===== config.mk =====
export PLATFORM = asap7
export DESIGN_NAME = fetch_prefetch_queue_flat
export DESIGN_NICKNAME = d
export VERILOG_FILES = /design/src/rtl/fetch_prefetch_queue_if.sv /design/src/rtl/fetch_prefetch_queue.sv /design/src/flat_wrapper.sv
export SDC_FILE = /design/constraint.sdc
export NUM_CORES = 1
export LEC_CHECK = 0
export BUFFER_PORTS_ARGS = -buffer_cell BUFx4_ASAP7_75t_R
export CAP_MARGIN = 5
export CORE_UTILIZATION = 45
export CORNER = TC
export CTS_CLUSTER_DIAMETER = 40
export CTS_CLUSTER_SIZE = 16
export DETAILED_ROUTE_END_ITERATION = 10
export PLACE_DENSITY = 0.68
export SKIP_LAST_GASP = 1
export SLEW_MARGIN = 20
export SYNTH_ARGS = -nofsm -noshare
export SYNTH_HDL_FRONTEND = slang
export SYNTH_SLANG_ARGS = --single-unit

===== constraint.sdc =====
# times in ps, capacitances in fF
create_clock -name clk -period 330 [get_ports clk]
set_clock_uncertainty 20 [all_clocks]
set_input_delay 0 -clock clk [delete_from_list [all_inputs] [get_ports clk]]
set_output_delay 0 -clock clk [all_outputs]
set_load 5 [all_outputs]

===== src/rtl/fetch_prefetch_queue_if.sv =====
// Instruction-memory read port of the prefetch queue.
// The fetcher drives enable/address; the memory returns read data.
interface fetch_prefetch_queue_if #(
  parameter int DATA_W = 32,
  parameter int ADDR_W = 7
);
  logic              IMena;
  logic [ADDR_W-1:0] IMaddra;
  logic [DATA_W-1:0] IMdouta;

  modport master (
    output IMena,
    output IMaddra,
    input  IMdouta
  );

  modport slave (
    input  IMena,
    input  IMaddra,
    output IMdouta
  );
endinterface


===== src/rtl/fetch_prefetch_queue.sv =====
// Decoupled instruction prefetcher: sequential IM reads into a
// DEPTH-entry {inst, pc} queue with stall, redirect flush and halt.
module fetch_prefetch_queue #(
  parameter int          DATA_W   = 32,
  parameter int          ADDR_W   = 7,
  parameter int          DEPTH    = 4,
  parameter int          IM_LAT   = 1,
  parameter logic [31:0] RESET_PC = 32'h0,
  localparam int         CW       = $clog2(DEPTH) + 1,
  localparam int         PW       = $clog2(DEPTH)
) (
  input  logic                   clk,
  input  logic                   rst,
  fetch_prefetch_queue_if.master im,
  input  logic                   redirect,
  input  logic [31:0]            redirectPC,
  input  logic                   stall,
  input  logic                   halt,
  output logic [DATA_W-1:0]      inst_out,
  output logic [31:0]            pc_out,
  output logic                   valid_out,
  output logic [CW-1:0]          count
);

  localparam int SW = CW + 3;

  logic [31:0]       fetch_pc_q, fetch_pc_d;
  logic [IM_LAT-1:0] fl_v_q, fl_v_d;
  logic [31:0]       fl_pc_q [IM_LAT];
  logic [31:0]       fl_pc_d [IM_LAT];
  logic [DATA_W-1:0] q_inst_q [DEPTH];
  logic [31:0]       q_pc_q [DEPTH];
  logic [PW-1:0]     rd_ptr_q, rd_ptr_d;
  logic [PW-1:0]     wr_ptr_q, wr_ptr_d;
  logic [CW-1:0]     count_q, count_d;
  logic [2:0]        inflight;
  logic [SW-1:0]     occ;
  logic              issue, push, pop;

  assign valid_out = (count_q != '0);

  always_comb begin
    inflight = '0;
    for (int i = 0; i < IM_LAT; i++)
      inflight = inflight + 3'(fl_v_q[i]);
    // Pops in this cycle are not credited back.
    occ   = SW'(count_q) + SW'(inflight);
    issue = !rst && !redirect && !halt
            && (occ < SW'(DEPTH));
    push  = fl_v_q[IM_LAT-1] && !redirect;
    pop   = valid_out && !stall && !redirect;
  end

  always_comb begin
    fetch_pc_d = issue ? fetch_pc_q + 32'd4
                       : fetch_pc_q;
    fl_v_d[0]  = issue;
    fl_pc_d[0] = fetch_pc_q;
    for (int i = 1; i < IM_LAT; i++) begin
      fl_v_d[i]  = fl_v_q[i-1];
      fl_pc_d[i] = fl_pc_q[i-1];
    end
    rd_ptr_d = rd_ptr_q + PW'(pop);
    wr_ptr_d = wr_ptr_q + PW'(push);
    count_d  = count_q + CW'(push) - CW'(pop);
    if (redirect) begin
      fetch_pc_d = redirectPC;
      fl_v_d     = '0;
      rd_ptr_d   = '0;
      wr_ptr_d   = '0;
      count_d    = '0;
    end
  end

  always_ff @(posedge clk) begin
    if (rst) begin
      fetch_pc_q <= RESET_PC;
      fl_v_q     <= '0;
      rd_ptr_q   <= '0;
      wr_ptr_q   <= '0;
      count_q    <= '0;
    end else begin
      fetch_pc_q <= fetch_pc_d;
      fl_v_q     <= fl_v_d;
      rd_ptr_q   <= rd_ptr_d;
      wr_ptr_q   <= wr_ptr_d;
      count_q    <= count_d;
    end
  end

  // Payload storage needs no reset; validity lives in the flags.
  always_ff @(posedge clk) begin
    fl_pc_q <= fl_pc_d;
    if (push) begin
      q_inst_q[wr_ptr_q] <= im.IMdouta;
      q_pc_q[wr_ptr_q]   <= fl_pc_q[IM_LAT-1];
    end
  end

  always_ff @(posedge clk) begin
    if (!rst)
      assert (!(push && !pop && count_q == CW'(DEPTH)));
  end

  assign im.IMena   = issue;
  assign im.IMaddra = fetch_pc_q[ADDR_W+1:2];
  assign inst_out   = valid_out ? q_inst_q[rd_ptr_q] : '0;
  assign pc_out     = valid_out ? q_pc_q[rd_ptr_q] : '0;
  assign count      = count_q;

endmodule


===== src/flat_wrapper.sv =====
// flat-port wrapper written by rule: the top's interface ports become plain ports
module fetch_prefetch_queue_flat 
#(
  parameter int          DATA_W   = 32,
  parameter int          ADDR_W   = 7,
  parameter int          DEPTH    = 4,
  parameter int          IM_LAT   = 1,
  parameter logic [31:0] RESET_PC = 32'h0,
  localparam int         CW       = $clog2(DEPTH) + 1,
  localparam int         PW       = $clog2(DEPTH)
)
  (clk, rst, redirect, redirectPC, stall, halt, inst_out, pc_out, valid_out, count, im_IMena, im_IMaddra, im_IMdouta);
  fetch_prefetch_queue_if #(.DATA_W(DATA_W), .ADDR_W(ADDR_W)) im_i ();
  input  logic clk;
  input  logic rst;
  input  logic redirect;
  input  logic [31:0] redirectPC;
  input  logic stall;
  input  logic halt;
  output logic [DATA_W-1:0] inst_out;
  output logic [31:0] pc_out;
  output logic valid_out;
  output logic [CW-1:0] count;
  output wire logic [$bits(im_i.IMena)-1:0] im_IMena;
  output wire logic [$bits(im_i.IMaddra)-1:0] im_IMaddra;
  input wire logic [$bits(im_i.IMdouta)-1:0] im_IMdouta;
  assign im_IMena = im_i.IMena;
  assign im_IMaddra = im_i.IMaddra;
  assign im_i.IMdouta = im_IMdouta;
  fetch_prefetch_queue #(.DATA_W(DATA_W), .ADDR_W(ADDR_W), .DEPTH(DEPTH), .IM_LAT(IM_LAT), .RESET_PC(RESET_PC)) u_core (.clk(clk), .rst(rst), .im(im_i), .redirect(redirect), .redirectPC(redirectPC), .stall(stall), .halt(halt), .inst_out(inst_out), .pc_out(pc_out), .valid_out(valid_out), .count(count));
endmodule

# --- Word level (Yosys, flattened, before mapping) ---
# Memories as Yosys holds them, arrays and structs flattened. A register that Yosys moved wholly into a read port is not among the register bits.
# Index checks and enable logic that the tools add are counted.
totals:
  word_cells: 36
  out_inout_bits: 76
  ram_bits: 256
  n_memories: 2
  register_bits: 72
  inputBits: 69
mem_list:
  columns: ["name", "depth", "width", "read_ports", "rd_ports_with_merged_regs", "wr", "line", "rtl"]
  rows:
  - ["u_core.q_inst_q", 4, 32, 1, 1, 1, "fetch_prefetch_queue.sv:31", "logic [DATA_W-1:0] q_inst_q [DEPTH];"]
  - ["u_core.q_pc_q", 4, 32, 1, 1, 1, "fetch_prefetch_queue.sv:32", "logic [31:0] q_pc_q [DEPTH];"]
op_classes:
  addsub: 6
  muxes: 8
  reduce_logical: 13
  order_cmp: 1
ops:
  columns: ["operator", "n"]
  rows:
  - ["32-bit two-way mux", 4]
  - ["32-bit by 3-bit adder with 32-bit output (second input constant)", 1]
  - ["1-bit logical AND", 6]
  - ["6-bit by 3-bit < comparator with 1-bit output (second input constant)", 1]
  - ["2-bit by 1-bit adder with 2-bit output", 2]
  - ["3-bit by 1-bit adder with 4-bit output", 1]
  - ["1-bit zero test", 4]
  - ["2-bit two-way mux", 2]
  - ["3-bit by 1-bit adder with 3-bit output", 1]
  - ["3-bit nonzero test", 1]
  - ["3-bit by 1-bit subtractor with 3-bit output", 1]
  - ["1-bit two-way mux", 2]
  - ["2-bit nonzero test", 1]
  - ["2-bit OR reduction", 1]

# --- Logic depth before layout (Yosys ltp) ---
# Gate-level depths: netlist of the first run.
depth:
  word_depth: 6
  depth_mapped: 9
  mapped_depth_nobuf: 8

# --- Worst setup path before layout of the first run ---
# OpenSTA, ideal clock, no wires.
synth_path:
  path_kind: "flip-flop to flip-flop"
  startpoint: "register u_core.count_q[1] (netlist: u_core.count[1])"
  endpoint: "register u_core.count_q[2] (netlist: u_core.count[2])"
  n_path_buf: 0
  slack_ps: 4.4
  path_stages_with_launch: 9
  t_arrival_ps: 287.3
  synth_period_minus_slack_ps: 325.6
  setup_ps: 18.4
  required_ps: 291.6
  cell_sequence: "DFFHQNx1 NAND3x1 AND3x1 AO21x1 AND2x2 FAx1 XNOR2x2 XNOR2x2 AND2x2"
synth_via:
  elab_chain_cells: 4
  elab_cells_between_ends: 5
  classes_between: "add/sub: 2; reduce/logical: 3"
synth_rtl:
  columns: ["item", "line", "rtl"]
  rows:
  - ["start: declaration", "fetch_prefetch_queue.sv:35", "logic [CW-1:0] count_q, count_d;"]
  - ["start signal: assignment", "fetch_prefetch_queue.sv:87", "count_q <= count_d;"]
  - ["parallel branches: the longest is 3 deep, another holds 3-bit by 1-bit adder with 3-bit output", null, null]
  - ["3-bit by 1-bit subtractor with 3-bit output *", "fetch_prefetch_queue.sv:65", "count_d = count_q + CW'(push) - CW'(pop);"]
# Every way passes the cells marked *.
# A chain may end at the register's enable or synchronous reset.

==> results.ini, run 1 <==
[finish]
fin_nets = 2227
antennaDiodeCount = 0
drive_above_1_share_pct = 49.6
nFillCells = 2346
area_growth_syn_to_layout_pct = 27.1
instances_no_fill = 2327
post-route-cell-area_um2 = 274

[worst_setup_path]
cp-end-kind = output pin
arrival_ps = 333
critPathTopFamily = buffers and inverters
cp_max_fo = 28
path_buf_inv = 3
worstPathRequired_ps = 310
cpMostUsedCell = BUFx12f
critical_path_class = reg2out
slowest_stage = DFFHQNx3
critPathMaxStageDelay_ps = 76
path_cells = BUFx12f > BUFx12f > NAND2x1 > OA211x2 > OA21x2 > BUFx4
start_kind = flop

[timing]
min_period_ps = 353
timing.slew.headroom_pct = 59.1
maxSlewViolCount = 0
setup_viol = 64
grt_setup_unrepaired = yes
holdWs_ps = 3.87
fmax_mhz = 2830
tightest_slew_ps = 131
fin_crit_sh_pct = 107
fin_ws_ps = -23.3
hold_violations = 0

[die]
io_pins = 145
die_height_um = 23.9
core-area_um2 = 471
dieWidth_um = 23.9
dieArea_um2 = 570
start_util_pct = 45.7
fp-row-count = 80

[place]
placed_cell_area_um2 = 232
place_hpwl_mm = 2.77
port_buffers = 144
dp_cells = 1903
gp_congestion = 0.522

[pwr]
cellLeakagePower_nw = 289
p_total_mw = 2.85
power.density_nw_per_um2 = 10400
ir_drop_v = 0.00626

[detailed_routing]
drt-m2-wl_mm = 1.90
vias = 16100
drt-initial-drc-count = 290
dr.pass1.iters = 4
routed_wl_mm = 4.86
drc = 0
wl_per_cell_um = 2.09
viasPerCell = 6.92
wl_m4_um = 480
route.top_layer_used = M5
wl_m3_mm = 2.39
antenna_left = 0

[synth]
synth_comb_area_leader = compound AO/OA/AOI/OAI gates
synthTopCellsByCount = DFFHQNx1, NAND2x1, INVx1
synth-simple-area-share_pct = 20.9
synth-xor-area-share_pct = 0.595
syn_nets = 1747
synth.yosys.warnings = 1
synthFlopType = DFFHQNx1
synth_cells = 1677
synth.distinct_cells = 34
synthArstFlopShare_pct = 0
synthesis.area_um2 = 215
synth_area_leaders = DFFHQNx1, NAND2x1, OA211x2
syn_area_per_cell_um2 = 0.128
yosys.area.top_type_share_pct = 44.4
synth_adder_area_share_pct = 0.0947
yosysSeqAreaShare_pct = 44.4
yosysMostFrequentCell = DFFHQNx1
synth_compound_area_share_pct = 25.9
synth_largest_area_cell = DFFHQNx1
ys_seq_elements = 328

[cts]
clk_pin_slew_ps = 15
cts_buffer_depth = 3
root_buffer = BUFx8
cts.sinks = 328
cts_tree = done
insertion_delay_ps = 96
numCtsBuffers = 24
cts_max_level = 1

[global_route]
grt_use_total_pct = 10.1
grt_max_degree = 68
overflow = 0
grt_pass1_vias = 15200
grt_pass1_wl_mm = 7.59

[run_status]
status = finished, violations left
violations = negative setup slack

[hold_path]
min_path_type = in2reg

[job]
cap_violations = 0

timing repair:
action	CTS	global route
endpoints found under the setup margin	66	79
resized for setup	84	24
cloned	11	5
hold buffers	363	1
endpoints found under the hold margin	231	1
setup buffers	6	3
pin swaps	11	11
placed cells by master (no fill, tap or decap), types with 2 or more instances in the layout:
master | Yosys | layout
AND2x2 | 143 | 143
AND3x1 | 15 | 15
AND4x1 | 3 | 3
AND5x1 | 4 | 4
AO21x1 | 139 | 139
AO22x1 | 6 | 6
AO32x1 | 13 | 13
AOI211x1 | 4 | 4
AOI21x1 | 71 | 71
BUFx10 | 0 | 3
BUFx12f | 0 | 12
BUFx16f | 0 | 26
BUFx2 | 126 | 374
BUFx24 | 0 | 2
BUFx3 | 3 | 35
BUFx4 | 0 | 120
BUFx4f | 0 | 7
BUFx6f | 1 | 32
BUFx8 | 0 | 4
DFFHQNx1 | 328 | 326
INVx1 | 180 | 179
INVx2 | 1 | 2
NAND2x1 | 206 | 200
NAND2x2 | 0 | 6
NAND3x1 | 3 | 3
NOR2x1 | 78 | 78
NOR3x1 | 3 | 3
OA211x2 | 136 | 136
OA21x2 | 145 | 145
OA31x2 | 2 | 2
OAI21x1 | 4 | 4
OAI22x1 | 2 | 2
OR2x2 | 8 | 8
OR3x1 | 21 | 21
OR4x1 | 19 | 19
XNOR2x2 | 6 | 6
XOR2x2 | 2 | 2
power breakdown:
| group | internal (mW) | total [mW] | switching (mW) |
|---|---|---|---|
| Sequential | 1.34 | 1.44 | 0.0961 |
| Clock | 0.501 | 0.930 | 0.429 |
| Combinational | 0.309 | 0.485 | 0.176 |
worst paths after layout:
kind / to / start / depth (start not counted) / slack, ps
worst max-delay path: inst_out[22] / u_core.rd_ptr_q[1] / 6 / -23
worst min-delay path: u_core.wr_ptr_q[1] / redirect / 7 / 4
worst max register to register: u_core.q_inst_q[0][7] / u_core.fl_v_q / 7 / 4
worst min register to register: u_core.fl_pc_q[1] / u_core.fetch_pc_q[1] / 1 / 29
sequential cells by signal, indices dropped and copies added (netlist names):
signal,flops
u_core.fl_v_q,1
u_core.wr_ptr_q,2
u_core.q_pc_q,128
u_core.fetch_pc_q,32
u_core.q_inst_q,128
u_core.fl_pc_q,32
u_core.rd_ptr_q,2
u_core.count,3
worst register-to-register path, stage delays in order, from the launching register on:
cell and delay (ps):
DFFHQNx1 59, BUFx3 31, NOR2x1 19, AND3x1 40
BUFx24 36, NOR2x1 65, AO21x1 26, BUFx2 20
cell type report:
cell class / instances / area, um^2 / area share (%)
timing repair inverter: 1 / 0.0583 / 0.0213
clock inverter: 2 / 0.700 / 0.256
multi-input combinational: 1038 / 103 / 37.5
inverter: 181 / 7.98 / 2.91
tap: 160 / 4.67 / 1.70
clock buffer: 34 / 7.99 / 2.92
timing repair buffer: 583 / 54.1 / 19.8
sequential: 328 / 95.7 / 34.9
per-stage QoR:
step	util (%)	setup WS, ps	TNS [ps]
final	58.1	-23.3	-1189
after detailed placement	49.1	8.35	0
after global placement	49.1	12.1	0
after global routing	58.1	-35.2	-1879
after CTS	57.7	-24.3	-1327
after floorplan	-	4.39	0
routing by layer:
metal | track usage [%] | vias up
M1 | - | 6490
M2 | 23.7 | 8710
M3 | 21.4 | 794
M4 | 2.65 | 106
M5 | 1.22 | 0
M6 | 0 | 0
M7 | 0 | -
cells by family after synthesis:
family,Yosys count
DFF,328
AOI/OAI and AO/OA,525
and+or+nand+nor,504
buffers and inverters,311
adders and majority gates,1
xor gates and xnor gates,8
Note: power is estimated with default switching activity, not from simulation.
==> run 2, diff against run 1 <==
--- a/config.mk
+++ b/config.mk
@@ -5,6 +5,7 @@
 export SDC_FILE = /design/constraint.sdc
 export NUM_CORES = 1
 export LEC_CHECK = 0
+export ABC_AREA = 1
 export BUFFER_PORTS_ARGS = -buffer_cell BUFx4_ASAP7_75t_R
 export CAP_MARGIN = 5
 export CORE_UTILIZATION = 45
==> run 2 against run 1 <==
Effect of this change:
- the run still ends with negative setup slack unresolved
- critical path type is now reg2reg
- clock power about the same
- global-route usage increased by 0.080 points
- largest cell class unchanged
- sequential power decreased by 5%
- combinational power decreased by 6.2%
- final cell count decreased by 1.6%
- routed wire length decreased by 0.64%
- synthesized cell count decreased by 2.5%
- core utilization increased by 0.18 points
- sequential cell count unchanged
- die area decreased by 0.41%
- via count decreased by 1.0%
- sequential share of layout area about the same
==> results.ini, run 2 <==
[die]
core-area_um2 = 470  ; -0.25%
start_util_pct = 45.6  ; -0.091 points
dieArea_um2 = 568  ; -0.41%
die_height_um = 23.8  ; -0.21%
dieWidth_um = 23.8  ; -0.21%
io_pins = 145  ; unchanged
fp-row-count = 80  ; unchanged

[finish]
layout_commonest_cell = BUFx2
fin_util_pct = 58.3  ; +0.18 points
antennaDiodeCount = 0  ; unchanged
drive_above_1_share_pct = 37.6  ; -12 points
fin_nets = 2191  ; -1.6%
top_regs = u_core.q_inst_q (128), u_core.q_pc_q (128)
area_growth_syn_to_layout_pct = 27.7
final_cell_mix = BUFx2, AO21x1, DFFHQNx1

[place]
gp_congestion = 0.539  ; +3.1%
place_hpwl_mm = 2.64  ; -4.9%
port_buffers = 144  ; unchanged
pre_cts_slack_ps = 26.9  ; +18.5 ps

[timing]
setup_viol = 83  ; +30%
fmax_mhz = 2850  ; +0.61%
holdWs_ps = 1.90  ; -1.97 ps
finalSetupTns_ps = -1049  ; +140 ps
timing.slew.headroom_pct = 32.6  ; -26 points
fin_crit_sh_pct = 106  ; -0.65 points
tightest_slew_ps = 216  ; +84.5 ps
grt_setup_unrepaired = yes
hold_violations = 0  ; unchanged
maxSlewViolCount = 0  ; unchanged
min_period_ps = 351  ; -2.16 ps
fin_ws_ps = -21.1  ; +2.16 ps

[synth]
synth_area_leaders = DFFHQNx1, AO21x1, NAND2x1
synthTopCellsByCount = AO21x1, DFFHQNx1, NAND2x1
synthArstFlopShare_pct = 0  ; unchanged
yosys.area.top_type_share_pct = 44.6  ; +0.20 points
synth_adder_area_share_pct = 0.0952  ; +0.00042 points
synth.yosys.warnings = 1  ; unchanged
synth_largest_area_cell = DFFHQNx1
synth_compound_area_share_pct = 30.7  ; +4.7 points
synth_cells = 1635  ; -2.5%
synth-xor-area-share_pct = 0.523  ; -0.072 points
yosysMostFrequentCell = AO21x1
syn_nets = 1705  ; -2.4%
synthesis.area_um2 = 215  ; -0.45%
ys_seq_elements = 328  ; unchanged
synth_comb_area_leader = compound AO/OA/AOI/OAI gates
yosysSeqAreaShare_pct = 44.6  ; +0.20 points
synth-simple-area-share_pct = 17.5  ; -3.4 points
synth.distinct_cells = 32  ; -5.9%
syn_area_per_cell_um2 = 0.131  ; +2.1%
synthFlopType = DFFHQNx1

[worst_setup_path]
cp_max_fo = 64  ; +130%
rrSetupSlack_ps = -21  ; -25 ps
cp-end-kind = flop
worstPathRequired_ps = 385  ; +75 ps
critical_path_class = reg2reg
arrival_ps = 406  ; +73 ps
start_kind = flop
reg2reg_from = u_core.fl_v_q
r2r-end = u_core.q_pc_q[0][18]
r2r_cells = 6  ; -1

[detailed_routing]
drt-initial-drc-count = 231  ; -20%
drt-m2-wl_mm = 1.96  ; +3.3%
drc = 0  ; unchanged
wl_m3_mm = 2.34  ; -1.8%
wl_m4_um = 421  ; -12%
wl_per_cell_um = 2.11  ; +0.97%
vias = 15900  ; -1.0%
antenna_left = 0  ; unchanged
viasPerCell = 6.96  ; +0.58%
dr.pass1.iters = 4  ; unchanged
routed_wl_mm = 4.83  ; -0.64%

[global_route]
grt_max_degree = 73  ; +7.4%
grt_pass1_wl_mm = 7.57  ; -0.26%
grt_use_total_pct = 10.2  ; +0.080 points
grt_pass1_vias = 15000  ; -1.4%
overflow = 0  ; unchanged

[cts]
numCtsBuffers = 24  ; unchanged
cts_tree = done
insertion_delay_ps = 92  ; -4 ps
root_buffer = BUFx8
cts.sinks = 328  ; unchanged
cts_max_level = 1  ; unchanged
clk_pin_slew_ps = 15  ; about the same
cts_buffer_depth = 3  ; unchanged

[pwr]
ir_drop_v = 0.00813  ; +30%
cellLeakagePower_nw = 285  ; -1.3%
power.density_nw_per_um2 = 10100  ; -3.4%

[hold_path]
holdPathStages = 8  ; +1
min-delay-start = redirectPC[9]
min_path_type = in2reg
whs_endpoint = u_core.fetch_pc_q[9]

[run_status]
status = finished, violations left
violations = negative setup slack

[job]
cap_violations = 0  ; unchanged

-- run 2: cells by family after synthesis --
logic type / after synthesis
xor gates and xnor gates: 7
adders and majority gates: 1
DFF: 328
and+or+nand+nor: 409
buffers and inverters: 217
AOI/OAI and AO/OA: 673
-- run 2: cell type report --
class / instances / area (um^2)
clock buffer: 34 / 8.24
clock inverter: 1 / 0.321
fill: 2339 / 196
inverter: 93 / 4.34
multi-input combinational: 1090 / 105
sequential: 328 / 95.7
tap: 160 / 4.67
timing repair buffer: 582 / 55.8
timing repair inverter: 2 / 0.160
-- run 2: per-layer routing --
metal  vias up  global-route usage, %  share of wire, %
M4         112                   1.82               8.7
M6           0                      0                 0
M3         764                   21.2                48
M5           0                   1.53               2.1
M7           -                      0                 0
M2        8665                   24.8                41
M1        6395                      -                 -
-- run 2: stage by stage --
stage / cells / cell area, um^2 / power, mW
after global routing: 2290 / 274 / 2.83
after global placement: 1839 / 228 / 1.77
after detailed placement: 1839 / 228 / 1.77
after CTS: 2279 / 273 / 2.77
after floorplan: 1635 / 215 / 1.71
final: 2290 / 274 / 2.76
-- run 2: repair_timing --
action	CTS	global route
endpoints found under the setup margin	66	68
hold endpoints to repair	168	9
gates cloned	14	1
pin swaps	7	1
hold buffers	381	9
resized for setup	172	7
setup buffers	10	1
-- run 2: worst max path at each step --
stage,from,endpoint,slack (ps)
2_1_floorplan,u_core.count[1],u_core.count[1],41
3_3_place_gp,u_core.rd_ptr_q[0],pc_out[20],28
3_5_place_dp,u_core.rd_ptr_q[0],pc_out[12],27
4_1_cts,u_core.rd_ptr_q[0],inst_out[27],-16
5_1_grt,u_core.rd_ptr_q[0],pc_out[29],-33
6_report,u_core.fl_v_q,u_core.q_pc_q[0][18],-21
-- run 2: worst max-delay path, cell delays in order, from the launching register on --
cell	delay, ps
DFFHQNx1	56
NOR2x1	36
AND2x2	36
NAND2x1	19
BUFx10	34
NAND2x1	38
OA21x2	27
-- run 2: report_power, final --
| part | switching [mW] | internal (mW) | total (mW) |
|---|---|---|---|
| Combinational | 0.180 | 0.275 | 0.455 |
| Clock | 0.415 | 0.514 | 0.929 |
| Sequential | 0.0613 | 1.31 | 1.37 |
| Total | 0.656 | 2.10 | 2.76 |
==> run 3, diff against run 2 <==
--- a/config.mk
+++ b/config.mk
@@ -8,12 +8,12 @@
 export ABC_AREA = 1
 export BUFFER_PORTS_ARGS = -buffer_cell BUFx4_ASAP7_75t_R
 export CAP_MARGIN = 5
-export CORE_UTILIZATION = 45
+export CORE_UTILIZATION = 54
 export CORNER = TC
 export CTS_CLUSTER_DIAMETER = 40
 export CTS_CLUSTER_SIZE = 16
 export DETAILED_ROUTE_END_ITERATION = 10
-export PLACE_DENSITY = 0.68
+export PLACE_DENSITY = 0.79
 export SKIP_LAST_GASP = 1
 export SLEW_MARGIN = 20
 export SYNTH_ARGS = -nofsm -noshare
==> run 3 against run 2 <==
Effect of this change:
- the run still ends with negative setup slack unresolved
- final cell count grew 1.5%
- hold slack gained 4.5 ps
- register-to-register slack gained 22 ps
- die area shrank 15%
- sequential share of layout area grew 0.30 points
- power shrank 11%
- critical endpoint is now inst_out[18]
- highest routed layer unchanged
==> results.ini, run 3 (synthesis results as in run 2) <==
[worst_setup_path]
start_kind = flop
arrival_ps = 341  ; -65 ps
slowest_stage = DFFHQNx3
critPathMaxStageDelay_ps = 86  ; +31 ps
cp-end-kind = output pin
path_cells = BUFx12f > BUFx12f > AO21x1 > AO21x1 > AOI21x1 > BUFx6f
cp_max_fo = 18  ; -72%
critical_path_class = reg2out
rrSetupSlack_ps = 1  ; +22 ps
worstPathRequired_ps = 310  ; -75 ps

[job]
cap_violations = 0  ; unchanged

[cts]
numCtsBuffers = 24  ; unchanged
cts_buffer_depth = 3  ; unchanged
clk_pin_slew_ps = 19  ; +5 ps
root_buffer = BUFx4
cts.sinks = 328  ; unchanged
cts_tree = done
insertion_delay_ps = 102  ; +10 ps
cts_max_level = 1  ; unchanged

[pwr]
cellLeakagePower_nw = 276  ; -3.3%
power.density_nw_per_um2 = 9060  ; -10%
ir_drop_v = 0.00346  ; -57%

[finish]
antennaDiodeCount = 0  ; unchanged
fin_util_pct = 69.3  ; +11 points
layout_commonest_cell = BUFx2
final_cell_mix = BUFx2, AO21x1, DFFHQNx1
top_regs = u_core.q_inst_q (128), u_core.q_pc_q (128)
fin_nets = 2239  ; +2.2%
nFillCells = 1837  ; -21%
post-route-cell-area_um2 = 272  ; -0.85%
drive_above_1_share_pct = 38.8  ; +1.3 points
instances_no_fill = 2324  ; +1.5%
area_growth_syn_to_layout_pct = 26.6

[run_status]
violations = negative setup slack
status = finished, violations left

[timing]
holdWs_ps = 6.35  ; +4.45 ps
fin_crit_sh_pct = 109  ; +3.0 points
fmax_mhz = 2770  ; -2.7%
fin_ws_ps = -31.0  ; -9.84 ps
timing.slew.headroom_pct = 42.4  ; +9.8 points
setup_viol = 64  ; -23%
maxSlewViolCount = 0  ; unchanged
grt_setup_unrepaired = yes
finalSetupTns_ps = -1503  ; -454 ps
tightest_slew_ps = 184  ; -31.3 ps
min_period_ps = 361  ; +9.84 ps
hold_violations = 0  ; unchanged

[place]
placed_cell_area_um2 = 227  ; -0.35%
dp_cells = 1830  ; -0.49%
gp_congestion = 0.544  ; +0.97%
place_hpwl_mm = 2.59  ; -1.7%
port_buffers = 144  ; unchanged

[hold_path]
min_path_type = in2reg

[detailed_routing]
viasPerCell = 7.15  ; +2.7%
routed_wl_mm = 4.87  ; +0.85%
drt-m2-wl_mm = 1.79  ; -8.7%
wl_m4_um = 439  ; +4.3%
drc = 0  ; unchanged
antenna_left = 0  ; unchanged
wl_per_cell_um = 2.10  ; -0.63%
wl_m3_mm = 2.50  ; +6.8%
vias = 16600  ; +4.2%
drt-initial-drc-count = 239  ; +3.5%
dr.pass1.iters = 4  ; unchanged

[die]
start_util_pct = 54.8  ; +9.1 points
dieArea_um2 = 481  ; -15%
fp-row-count = 73  ; -8.8%
io_pins = 145  ; unchanged
core-area_um2 = 392  ; -17%
die_height_um = 21.9  ; -8.0%
dieWidth_um = 21.9  ; -8.0%

[global_route]
grt_pass1_vias = 15500  ; +3.3%
grt_use_total_pct = 11.8  ; +1.6 points
grt_max_degree = 69  ; -5.5%
grt_pass1_wl_mm = 7.62  ; +0.63%
overflow = 0  ; unchanged

[run 3: cell count changes in the layout (fill, tap and decap cells not counted), sizes merged]
cell	before	now
BUF	616	664
[run 3: where the power goes]
group	total, mW	switching, mW	internal, mW
sequential	1.36	0.0611	1.30
clock	0.635	0.364	0.271
combinational	0.464	0.185	0.279
total	2.46	0.610	1.85
[run 3: routing by layer]
metal | part of all wire [%] | global-route usage [%] | vias up
M1 | - | - | 6491
M2 | 37 | 27.3 | 9041
M3 | 51 | 25.6 | 942
M4 | 9.0 | 2.22 | 137
M5 | 2.8 | 1.74 | 0
M6 | 0 | 0 | 0
M7 | 0 | 0 | -
[run 3: area by class of cell]
class	instances	area, um^2	share of cell area, %
clock buffer	34	4.81	1.77
clock inverter	1	0.321	0.118
multi-input combinational	1090	105	38.5
tap	146	4.26	1.57
inverter	93	4.30	1.58
timing repair buffer	630	57.5	21.2
timing repair inverter	2	0.160	0.0590
sequential	328	95.7	35.2
[run 3: repair_timing]
item                                    in CTS  in global routing
endpoints found under the setup margin      65                 74
pin swaps                                   25                 14
endpoints found under the hold margin      168                 26
gates cloned                                 9                  1
setup buffers                                5                  8
hold buffers                               379                 57
gates resized for setup                    164                 13
[run 3: metrics by stage]
stage / total power, mW / setup WS, ps
floorplan: 1.71 / 40.8
detailed placement: 1.77 / 44.0
global placement: 1.77 / 46.2
global route: 2.52 / -40.6
finish: 2.46 / -31.0
CTS: 2.45 / -26.0
[run 3: worst paths after layout]
| check | from | end | depth (start not counted) |
|---|---|---|---|
| max | u_core.rd_ptr_q[0] | inst_out[18] | 6 |
| min | stall | u_core.rd_ptr_q[0] | 9 |
| max reg2reg | u_core.count[0] | u_core.fetch_pc_q[12] | 10 |
| min reg2reg | u_core.fetch_pc_q[0] | u_core.fl_pc_q[0] | 1 |
[run 3: critical path, delay by kind of cell, from the launching register on]
family	cells	cell delay [ps]
AOI/OAI and AO/OA	3	65
buffers and inverters	3	82
DFF	1	86
